===== src/rtl/i2s_tx.sv =====
// Mono I2S serializer for the CS4344: one sample per 2048-clk frame, sent on both halves, MSB 32 clk after load.
// Single-entry pending buffer; sample_ready drops once it is full and rises again on the next frame load.
module i2s_tx #(
  parameter int DATA_W = 16
) (
  input  logic              clk,
  input  logic              rst_n,
  input  logic [DATA_W-1:0] sample,
  input  logic              sample_valid,
  output logic              sample_ready,
  output logic              sample_tick,
  output logic              underrun,
  output logic              mclk,
  output logic              lrck,
  output logic              sclk,
  output logic              sdata
);

  localparam logic [4:0] DW5 = 5'(DATA_W);

  logic [10:0]       cnt;
  logic [10:0]       cnt_nxt;
  logic [DATA_W-1:0] word;
  logic [DATA_W-1:0] pend;
  logic              pend_full;
  logic              frame_load;
  logic              accept;
  logic [4:0]        slot;
  logic [4:0]        bit_idx;
  logic              bit_on;
  logic              wbit;

  assign cnt_nxt      = cnt + 11'd1;
  assign frame_load   = (cnt == 11'd2047);
  assign sample_ready = !pend_full;
  assign accept       = sample_valid && !pend_full;

  // Outputs are registered from the upcoming count so they line up with cnt itself.
  assign slot    = cnt_nxt[9:5];
  assign bit_on  = (slot != 5'd0) && (slot <= DW5);
  assign bit_idx = DW5 - slot;

  always_comb begin
    wbit = 1'b0;
    for (int i = 0; i < DATA_W; i++) begin
      if (bit_idx == 5'(i)) wbit = word[i];
    end
  end

  always_ff @(posedge clk or negedge rst_n) begin
    if (!rst_n) begin
      cnt         <= '0;
      mclk        <= 1'b0;
      sclk        <= 1'b0;
      lrck        <= 1'b0;
      sdata       <= 1'b0;
      sample_tick <= 1'b0;
      underrun    <= 1'b0;
    end else begin
      cnt         <= cnt_nxt;
      mclk        <= cnt_nxt[1];
      sclk        <= cnt_nxt[4];
      lrck        <= cnt_nxt[10];
      sdata       <= bit_on & wbit;
      sample_tick <= frame_load;
      underrun    <= frame_load && !pend_full && !accept;
    end
  end

  // On a frame load an empty buffer lets a same-cycle sample bypass straight into word.
  always_ff @(posedge clk or negedge rst_n) begin
    if (!rst_n) begin
      word      <= '0;
      pend      <= '0;
      pend_full <= 1'b0;
    end else if (frame_load) begin
      pend_full <= 1'b0;
      if (pend_full) begin
        word <= pend;
      end else if (accept) begin
        word <= sample;
      end
    end else if (accept) begin
      pend      <= sample;
      pend_full <= 1'b1;
    end
  end

endmodule


===== config.mk =====
export PLATFORM = ihp-sg13g2
export DESIGN_NAME = i2s_tx
export DESIGN_NICKNAME = d
export VERILOG_FILES = /design/src/rtl/i2s_tx.sv
export SDC_FILE = /design/constraint.sdc
export NUM_CORES = 1
export LEC_CHECK = 0
export BUFFER_PORTS_ARGS = -buffer_cell sg13g2_buf_2
export CAP_MARGIN = 20
export CORE_MARGIN = 24
export CORE_UTILIZATION = 58
export DETAILED_ROUTE_END_ITERATION = 8
export GPL_TIMING_DRIVEN = 0
export PLACE_DENSITY = 0.77
export SYNTH_ARGS = -nofsm -noshare
export SYNTH_HDL_FRONTEND = slang
export SYNTH_SLANG_ARGS = --single-unit

===== constraint.sdc =====
create_clock -name clk -period 1.7 [get_ports clk]
set_input_delay 0.255 -clock clk [delete_from_list [all_inputs] [get_ports clk]]
set_output_delay 0.255 -clock clk [all_outputs]
set_load 0.1 [all_outputs]

==> impl_metrics.py, run 1 <==
metrics = {
    "run_status": {
        "run_status": "completed",
    },
    "clocking": {
        "cts.htree.levels": 3,
        "cts_num_sinks": 47,
        "hold_buffers": 0,
        "cts.path.max_buffers": 2,
        "numCtsBuffers": 9,
        "root_buffer": "buf_4",
        "cts_tree": "built",
        "clkLatencyLatePin_ns": 0.23,
        "clkTransAtPathRegs_ns": 0.05,
    },
    "global_routing": {
        "grt_max_degree": 9,
        "grt_pass1_wl_mm": 12.2,
        "gr-total-overflow": 0,
        "grt_use_total": 0.0614,
        "grt_pass1_vias": 1976,
        "antenna_found_initial": 0,
    },
    "floorplanning": {
        "die_area_um2": 18200,
        "io-pin-count": 26,
        "core_um2": 7190,
        "start_util": 0.608,
        "die_width_um": 135,
        "die_h_um": 135,
        "rows": 22,
        "nWellTaps": 0,
    },
    "route": {
        "wl_metal4_um": 372,
        "wirelength_mm": 7.61,
        "viasPerCell": 6.30,
        "drc_errors": 0,
        "drt_iter0_drc": 79,
        "firstDrtPassIters": 4,
        "via_count": 1895,
        "metal3_length_mm": 3.42,
        "wl_metal2_mm": 3.82,
        "ant_nets": 0,
        "wl_per_cell_um": 25.3,
    },
    "sta": {
        "finalSetupViolations": 0,
        "fin_crit_sh": 0.906,
        "skew_ns": 0.00627,
        "worst_pin_slew_ns": 0.232,
        "grt_setup_unrepaired": "no",
        "maxSlewHeadroom": 0.907,
        "drv_fanout": 0,
        "final.min_clock_period_ns": 1.54,
        "max_freq_mhz": 649,
        "slew_violations": 0,
        "hold_viol_final": 0,
    },
    "power": {
        "p_seq_frac": 0.764,
        "power_frac_comb": 0.018,
        "clkPwrFrac": 0.218,
        "power.leakage_nw": 164,
        "p_sw_frac": 0.128,
        "intPower_mw": 1.69,
        "power_switching_mw": 0.248,
        "pwr_density_cell_nw_per_um2": 391,
        "ir_worst_vdd_v": 0.00972,
        "fin_total_pwr_mw": 1.93,
    },
    "critical_path": {
        "worstPathMaxFanout": 8,
        "worstPathArrival_ns": 1.66,
        "path_buf_inv": 6,
        "max_stage_delay_ns": 0.20,
        "critical_path.startpoint_type": "flop",
        "endpoint_kind": "flop",
        "slowest_stage": "dfrbpq_2",
        "path_class": "reg -> reg",
        "crit_chain": "buf_8 > buf_8 > nand4_1 > nor2_2 > nand4_1 > buf_2 > nand3_1 > buf_8 > buf_16 > buf_2 > mux2_1",
        "worstPathRequired_ns": 1.82,
        "cpMostUsedCell": "buf_8",
        "critPathTopFamily": "buffers and inverters",
    },
    "flow_run": {
        "cap_violations": 0,
    },
    "synth": {
        "synth_warnings": 1,
        "ys_types": 29,
        "syn_area_per_cell_um2": 18.0,
        "ys_seq_area_frac": 0.527,
        "syn-num-nets": 261,
        "ys_ff_latch": 47,
        "syn-instance-count": 242,
        "synthesis.area_um2": 4370,
    },
    "cells_and_area": {
        "final_nets": 321,
        "antenna_cells": 0,
        "area_growth_syn_to_layout_pct": 13.3,
        "final_layout_size_suffix_gt1_frac": 0.179,
        "final_util": 0.689,
    },
    "placed_design": {
        "gp_congestion": 0.489,
        "hpwlAfterDp_mm": 5.78,
        "portBuffers": 25,
    },
    "min_path": {
        "hold_path.class": "in -> reg",
    },
}
[worst register-to-register path, stage by stage, from the launching register on]
cell	delay [ns]
dfrbpq_2	0.20
buf_8	0.08
buf_8	0.07
nand4_1	0.15
nor2_2	0.11
nand4_1	0.13
buf_2	0.12
nand3_1	0.07
buf_8	0.10
buf_16	0.07
buf_2	0.14
mux2_1	0.19
[power by group through the flow]
| stage | Clock (mW) | Sequential, mW | Combinational [mW] |
|---|---|---|---|
| after CTS | 0.431 | 1.48 | 0.0355 |
| after detailed placement | 0 | 1.50 | 0.0353 |
| after global placement | 0 | 1.50 | 0.0301 |
| after global routing | 0.476 | 1.48 | 0.0388 |
| final | 0.422 | 1.48 | 0.0350 |
| after floorplan | 0 | 1.50 | 0.000253 |
[cells in the mapped netlist]
cell type / count / area share
a22oi_1: 3 / 0.0075
inv_2: 1 / 0.0017
nor3_1: 2 / 0.0042
buf_4: 2 / 0.0067
mux2_1: 19 / 0.079
buf_2: 1 / 0.0021
nand4_1: 6 / 0.015
buf_16: 1 / 0.010
nor2_2: 2 / 0.0050
nor4_1: 1 / 0.0025
buf_1: 6 / 0.010
a21o_1: 6 / 0.017
xnor2_1: 6 / 0.020
nor2_1: 2 / 0.0033
buf_8: 5 / 0.027
and4_1: 1 / 0.0033
dfrbpq_1: 47 / 0.53
nand2_1: 25 / 0.042
xor2_1: 1 / 0.0033
nor2b_1: 3 / 0.0062
nand3_1: 9 / 0.019
a221oi_1: 3 / 0.010
inv_1: 12 / 0.015
and3_1: 1 / 0.0029
o21ai_1: 26 / 0.054
and2_1: 18 / 0.037
a21oi_1: 26 / 0.054
nand2b_1: 4 / 0.0083
or2_1: 3 / 0.0062
[worst paths after layout]
kind | startpoint | end | slack, ns | cells after the start
max in group asynchronous | rst_n | word[11] | 0.68 | 4
worst max-delay path | cnt[4] | pend[2] | 0.16 | 11
worst max register to register | cnt[4] | pend[2] | 0.16 | 11
min in group asynchronous | rst_n | cnt[9] | 0.34 | 2
worst min register to register | word[9] | word[9] | 0.29 | 2
worst min-delay path | sample_valid | underrun | 0.17 | 2
[cells in the final DEF, fill, tap and decap left out, types with 2 or more instances in the layout]
cell type / n
xnor2_1: 6
o21ai_1: 26
mux2_1: 19
buf_4: 14
a221oi_1: 3
and2_1: 18
buf_1: 23
nor3_1: 2
nor2b_1: 3
a21o_1: 6
a22oi_1: 3
nor2_1: 2
buf_2: 29
nand4_1: 6
nand3_1: 9
a21oi_1: 26
nor2_2: 2
inv_1: 13
nand2b_1: 4
or2_1: 3
buf_8: 6
nand2_1: 25
dfrbpq_1: 46
[flip-flops by register name, indices dropped and copies added (netlist names)]
signal       count
sdata            1
pend_full        1
underrun         1
cnt             11
word            16
sample_tick      1
pend            16
[final cells by class]
cell class              instances  area, um^2
plain buffers                  15         245
clock buffers                   9         131
clock inverters                 1        5.44
fillers                       358        2240
inverters                      13        72.6
multi-input cells             167        1750
flip-flops and latches         47        2300
repair buffers                 49         445
[per-stage QoR]
step           worst slack (ns)  TNS (ns)  cells  instance area [um^2]  hold WS, ns
2_1_floorplan            0.0739         0    242                  4370        0.261
3_3_place_gp              0.206         0    267                  4590        0.273
3_5_place_dp             -0.240     -2.88    286                  4730        0.277
4_1_cts                  0.0463         0    300                  4900        0.167
5_1_grt                 0.00781         0    301                  4950        0.149
6_report                  0.160         0    301                  4950        0.172
[per-layer routing]
layer / vias to the layer above / GRT usage / part of all wire
Metal5: - / 0 / 0
Metal4: 0 / 0 / 0.049
Metal3: 50 / 0.0996 / 0.45
Metal2: 854 / 0.152 / 0.50
Metal1: 991 / - / -
[timing repair]
item,in CTS,in global routing
setup endpoints to repair,22,23
setup buffers,4,1
gates resized for setup,3,9
pin swaps,2,4
[cell families (layout without fill, tap and decap cells)]
kind of cell	Yosys count	after routing	synth area share
flip-flops	47	47	0.527
AND/OR/NAND/NOR	77	77	0.155
buffers and inverters	28	87	0.0727
XOR/XNOR	7	7	0.0233
multiplexers	19	19	0.0790
AO/OA/AOI/OAI	64	64	0.143
Power figures use the tool's default switching activity.
==> run 2, diff against run 1 <==
Settings changed: RECOVER_POWER set to 100.
==> impl_metrics.py, run 2 (same netlist as run 1, synthesis figures left out) <==
metrics = {
    "critical_path": {
        "crit_chain": "buf_8 > buf_8 > nand4_1 > nor2_2 > nand4_1 > buf_2 > buf_2 > inv_2 > o21ai_1 > buf_4 > buf_8 > buf_4 > o21ai_1",
        "worstPathRequired_ns": 1.80,
        "max_stage_delay_ns": 0.20,
        "cpMostUsedCell": "buf_8",
        "endpoint_kind": "flop",
        "critPathTopFamily": "buffers and inverters",
        "path_class": "reg -> reg",
        "critical_path.startpoint_type": "flop",
        "worstPathMaxFanout": 8,
        "slowest_stage": "dfrbpq_2",
        "worstPathArrival_ns": 1.64,
        "path_buf_inv": 8,
    },
    "route": {
        "firstDrtPassIters": 4,
        "metal3_length_mm": 3.38,
        "ant_nets": 0,
        "wl_metal2_mm": 3.78,
        "viasPerCell": 6.21,
        "wl_per_cell_um": 25.2,
        "wl_metal4_um": 419,
        "wirelength_mm": 7.59,
        "via_count": 1870,
        "drt_iter0_drc": 86,
        "drc_errors": 0,
    },
    "cells_and_area": {
        "reg_top3": "pend x16, word x16, cnt x11",
        "final_cells": 301,
        "final_layout_size_suffix_gt1_frac": 0.150,
        "final_nets": 321,
        "antenna_cells": 0,
        "mostFrequentLayoutCell": "dfrbpq_1",
        "final_cell_mix": "dfrbpq_1 (46), buf_1 (31), a21oi_1 (26), o21ai_1 (26), nand2_1 (25)",
        "area_growth_syn_to_layout_pct": 12.9,
    },
    "clocking": {
        "root_buffer": "buf_4",
        "clkTransAtPathRegs_ns": 0.04,
        "cts.htree.levels": 3,
        "numCtsBuffers": 9,
        "cts.path.max_buffers": 2,
        "cts_tree": "built",
        "cts_num_sinks": 47,
        "hold_buffers": 0,
        "clkLatencyLatePin_ns": 0.23,
    },
    "sta": {
        "final.min_clock_period_ns": 1.54,
        "max_freq_mhz": 648,
        "worst_pin_slew_ns": 0.436,
        "maxSlewHeadroom": 0.826,
        "finalSetupViolations": 0,
        "fin_crit_sh": 0.907,
        "skew_ns": 0.00584,
        "grt_setup_unrepaired": "no",
        "drv_fanout": 0,
        "hold_viol_final": 0,
        "slew_violations": 0,
    },
    "global_routing": {
        "grt_pass1_wl_mm": 12.2,
        "grt_use_total": 0.0614,
        "grt_max_degree": 9,
        "antenna_found_initial": 0,
        "gr-total-overflow": 0,
        "grt_pass1_vias": 1976,
    },
    "min_path": {
        "hold_path.class": "in -> reg",
    },
    "power": {
        "pwr_density_cell_nw_per_um2": 392,
        "ir_worst_vdd_v": 0.00969,
        "power.leakage_nw": 164,
        "fin_total_pwr_mw": 1.93,
    },
    "floorplanning": {
        "io-pin-count": 26,
        "die_area_um2": 18200,
        "nWellTaps": 0,
        "die_h_um": 135,
        "rows": 22,
        "core_um2": 7190,
        "die_width_um": 135,
        "start_util": 0.608,
    },
    "placed_design": {
        "gp_congestion": 0.489,
        "portBuffers": 25,
        "hpwlAfterDp_mm": 5.78,
        "placed_cells": 286,
    },
    "run_status": {
        "run_status": "completed",
    },
    "flow_run": {
        "cap_violations": 0,
    },
}
==> run 2: metal layers <==
metal / share of wire / track usage / up-vias
Metal3: 0.45 / 0.0996 / 55
Metal2: 0.50 / 0.152 / 825
Metal5: 0 / 0 / -
Metal4: 0.055 / 0 / 0
Metal1: - / - / 990
==> run 2: metrics by stage <==
step	instance area (um^2)	TNS, ns	worst slack [ns]	util	hold slack, ns
finish	4930	0	0.158	0.686	0.174
global route	4930	0	0.00697	0.686	0.149
CTS	4900	0	0.0463	0.682	0.167
detailed placement	4730	-2.88	-0.240	0.658	0.277
global placement	4590	0	0.206	0.639	0.273
floorplan	4370	0	0.0739	-	0.261
==> run 2: worst register-to-register path: cells and delay by family, from the launching register on <==
| family | cells | stage delay, ns |
|---|---|---|
| AOI/OAI and AO/OA | 2 | 0.14 |
| buffers and inverters | 8 | 0.68 |
| and+or+nand+nor | 3 | 0.39 |
| DFF | 1 | 0.20 |
==> run 2: final timing paths <==
| path | startpoint | endpoint | slack [ns] | cells past startpoint |
|---|---|---|---|---|
| worst max-delay path | cnt[4] | word[5] | 0.16 | 13 |
| worst min-delay path | sample_valid | underrun | 0.17 | 2 |
| worst max register to register | cnt[4] | word[5] | 0.16 | 13 |
| worst min register to register | word[9] | word[9] | 0.29 | 2 |
| max in group asynchronous | rst_n | word[11] | 0.66 | 4 |
| min in group asynchronous | rst_n | cnt[9] | 0.37 | 2 |
==> run 2: what timing repair did <==
action                     in CTS  in global routing
setup endpoints to repair      22                 23
pin swaps                       2                  4
resized for setup               3                  9
setup buffers                   4                  1
==> run 2: final cells by class <==
cell class | count | area, um^2
Clock buffer | 9 | 131
Buffer | 15 | 243
Sequential cell | 47 | 2300
Inverter | 13 | 72.6
Clock inverter | 1 | 5.44
Multi-Input combinational cell | 167 | 1740
Fill cell | 362 | 2260
Timing Repair Buffer | 49 | 432
==> run 2: where the power goes <==
part | switching, mW | internal (mW)
Combinational | 0.0219 | 0.0127
Sequential | 0 | 1.48
Clock | 0.223 | 0.196
Total | 0.245 | 1.69
==> run 3, diff against run 2 <==
Settings changed: ABC_AREA set to 1.
==> impl_metrics.py, run 3 <==
metrics = {
    "route": {
        "drt_iter0_drc": 124,
        "drc_errors": 0,
        "wl_per_cell_um": 20.1,
        "wirelength_mm": 6.83,
        "viasPerCell": 5.46,
        "ant_nets": 0,
        "via_count": 1852,
        "firstDrtPassIters": 4,
    },
    "critical_path": {
        "worstPathRequired_ns": 1.81,
        "slowest_stage": "dfrbpq_2",
        "crit_chain": "nand2_2 > nor3_2 > buf_1 > nand3_1 > nand2_2 > inv_1 > a21oi_1 > nand2_1 > xnor2_1 > nor2_1 > nand2_1 > nor2b_1 > nor2b_1",
        "worstPathMaxFanout": 6,
        "critical_path.startpoint_type": "flop",
        "endpoint": "sdata",
        "path_class": "reg -> reg",
        "path_buf_inv": 2,
        "worstPathArrival_ns": 1.67,
        "crit_path_start": "cnt[0]",
        "timing.rr.start": "cnt[0]",
        "max_stage_delay_ns": 0.20,
        "critPathTopFamily": "simple AND/OR/NAND/NOR gates",
        "reg2reg_to": "sdata",
        "reg2reg_slack_ns": 0.14,
        "crit_cells": 13,
        "endpoint_kind": "flop",
        "worstRegToRegCells": 13,
    },
    "power": {
        "power.leakage_nw": 145,
        "ir_worst_vdd_v": 0.00682,
        "pwr_density_cell_nw_per_um2": 400,
    },
    "floorplanning": {
        "core_um2": 6710,
        "die_width_um": 133,
        "die_area_um2": 17700,
        "start_util": 0.624,
        "io-pin-count": 26,
        "nWellTaps": 0,
        "die_h_um": 133,
        "rows": 21,
    },
    "synth": {
        "syn-num-nets": 289,
        "syn-instance-count": 270,
        "synthesis.area_um2": 4190,
        "synth_warnings": 1,
        "ys_types": 22,
        "synth_top_area_frac": 0.550,
        "synth_most_common_cell": "nand2_1",
        "synth_top_cell_by_area": "dfrbpq_1",
        "syn_area_per_cell_um2": 15.5,
        "synthTopCellsByCount": "nand2_1 (65), dfrbpq_1 (47), inv_1 (42)",
        "synth.area.top_cells": "dfrbpq_1 (55%), nand2_1 (11%), o21ai_1 (8.9%)",
        "ys_ff_latch": 47,
        "ys_seq_area_frac": 0.550,
        "synth_ff_type": "dfrbpq_1",
    },
    "sta": {
        "hold_slack_ns": 0.155,
        "worst_pin_slew_ns": 0.242,
        "max_freq_mhz": 641,
        "drv_fanout": 0,
        "finalSetupViolations": 0,
        "skew_ns": 0.00628,
        "hold_viol_final": 0,
        "fin_crit_sh": 0.918,
        "final.min_clock_period_ns": 1.56,
        "slew_violations": 0,
        "maxSlewHeadroom": 0.904,
    },
    "placed_design": {
        "gp_congestion": 0.471,
        "hpwlAfterDp_mm": 5.22,
        "placed_cells": 311,
        "portBuffers": 25,
    },
    "cells_and_area": {
        "final_cell_mix": "nand2_1 (63), inv_1 (43), dfrbpq_1 (43)",
        "reg_top3": "pend x16, word x16, cnt x11",
        "antenna_cells": 0,
        "area_growth_syn_to_layout_pct": 15.3,
        "final_layout_size_suffix_gt1_frac": 0.177,
        "final_nets": 354,
        "nFillCells": 315,
        "final_cells": 339,
        "mostFrequentLayoutCell": "nand2_1",
    },
    "clocking": {
        "clkLatencyLatePin_ns": 0.23,
        "numCtsBuffers": 9,
        "cts_tree": "built",
        "clkTransAtPathRegs_ns": 0.05,
        "cts.htree.levels": 3,
        "hold_buffers": 0,
        "root_buffer": "buf_4",
        "cts.path.max_buffers": 2,
        "cts_num_sinks": 47,
    },
    "global_routing": {
        "grt_pass1_wl_mm": 11.1,
        "grt_pass1_vias": 1932,
        "gr-total-overflow": 0,
        "grt_max_degree": 9,
        "grt_use_total": 0.0559,
        "antenna_found_initial": 0,
    },
    "flow_run": {
        "cap_violations": 0,
    },
    "min_path": {
        "hold_path.class": "in -> reg",
    },
    "run_status": {
        "run_status": "completed",
    },
}
run 3: cell count changes after synthesis, moves of 15 or more:
cell and delta:
inv_1 +30, mux2_1 -17, and2_1 -18, nor2_1 +15, a21oi_1 -24, nand2_1 +40
o21ai_1 +15
run 3: cells by family after synthesis:
group,count (synthesis),share of synthesized area
compound gates,44,0.0967
xor+xnor,9,0.0312
buf+inv,53,0.0828
flops,47,0.550
mux,7,0.0325
simple gates,110,0.207
run 3: routing by layer:
layer,share of wire,wire (um),track usage
Metal4,0.029,200,0
Metal2,0.53,3630,0.136
Metal5,0,0,0
Metal3,0.44,3000,0.0925
run 3: what timing repair did:
action / 4_1_cts / 5_1_grt
gates resized for setup: 4 / 7
endpoints found under the setup margin: 31 / 30
setup buffers: 4 / 10
pin swaps: 2 / 6
run 3: per-stage QoR:
stage | power, mW | util | setup WS, ns | area (um^2) | setup TNS [ns]
6_report | 1.93 | 0.720 | 0.139 | 4830 | 0
5_1_grt | 1.99 | 0.720 | -0.0135 | 4830 | -0.0651
4_1_cts | 1.94 | 0.707 | 0.00174 | 4740 | 0
3_5_place_dp | 1.48 | 0.676 | -0.333 | 4530 | -6.44
3_3_place_gp | 1.47 | 0.659 | -0.116 | 4420 | -1.71
2_1_floorplan | 1.45 | - | -0.0515 | 4190 | -0.103
run 3: power by group:
part	total [mW]	switching, mW	internal, mW
registers	1.42	0	1.42
logic	0.0395	0.0249	0.0145
clock network	0.473	0.243	0.229
total	1.93	0.268	1.66
run 3: area by class of cell:
| type | instances | area (um^2) | area share |
|---|---|---|---|
| Buffer | 9 | 103 | 0.0214 |
| Clock buffer | 14 | 167 | 0.0346 |
| Clock inverter | 1 | 5.44 | 0.00113 |
| Inverter | 43 | 236 | 0.0489 |
| Multi-Input combinational cell | 170 | 1540 | 0.320 |
| Sequential cell | 47 | 2310 | 0.478 |
| Timing Repair Buffer | 55 | 463 | 0.0958 |
run 3: how the worst min path moves through the flow:
stage	from	end	slack, ns	cells after the start
4_1_cts	sample_valid	underrun	0.14	2
5_1_grt	sample_valid	underrun	0.13	2
3_5_place_dp	pend[9]	pend[9]	0.28	2
6_report	sample_valid	underrun	0.16	2
2_1_floorplan	cnt[3]	cnt[3]	0.26	1
3_3_place_gp	cnt[3]	cnt[3]	0.27	1
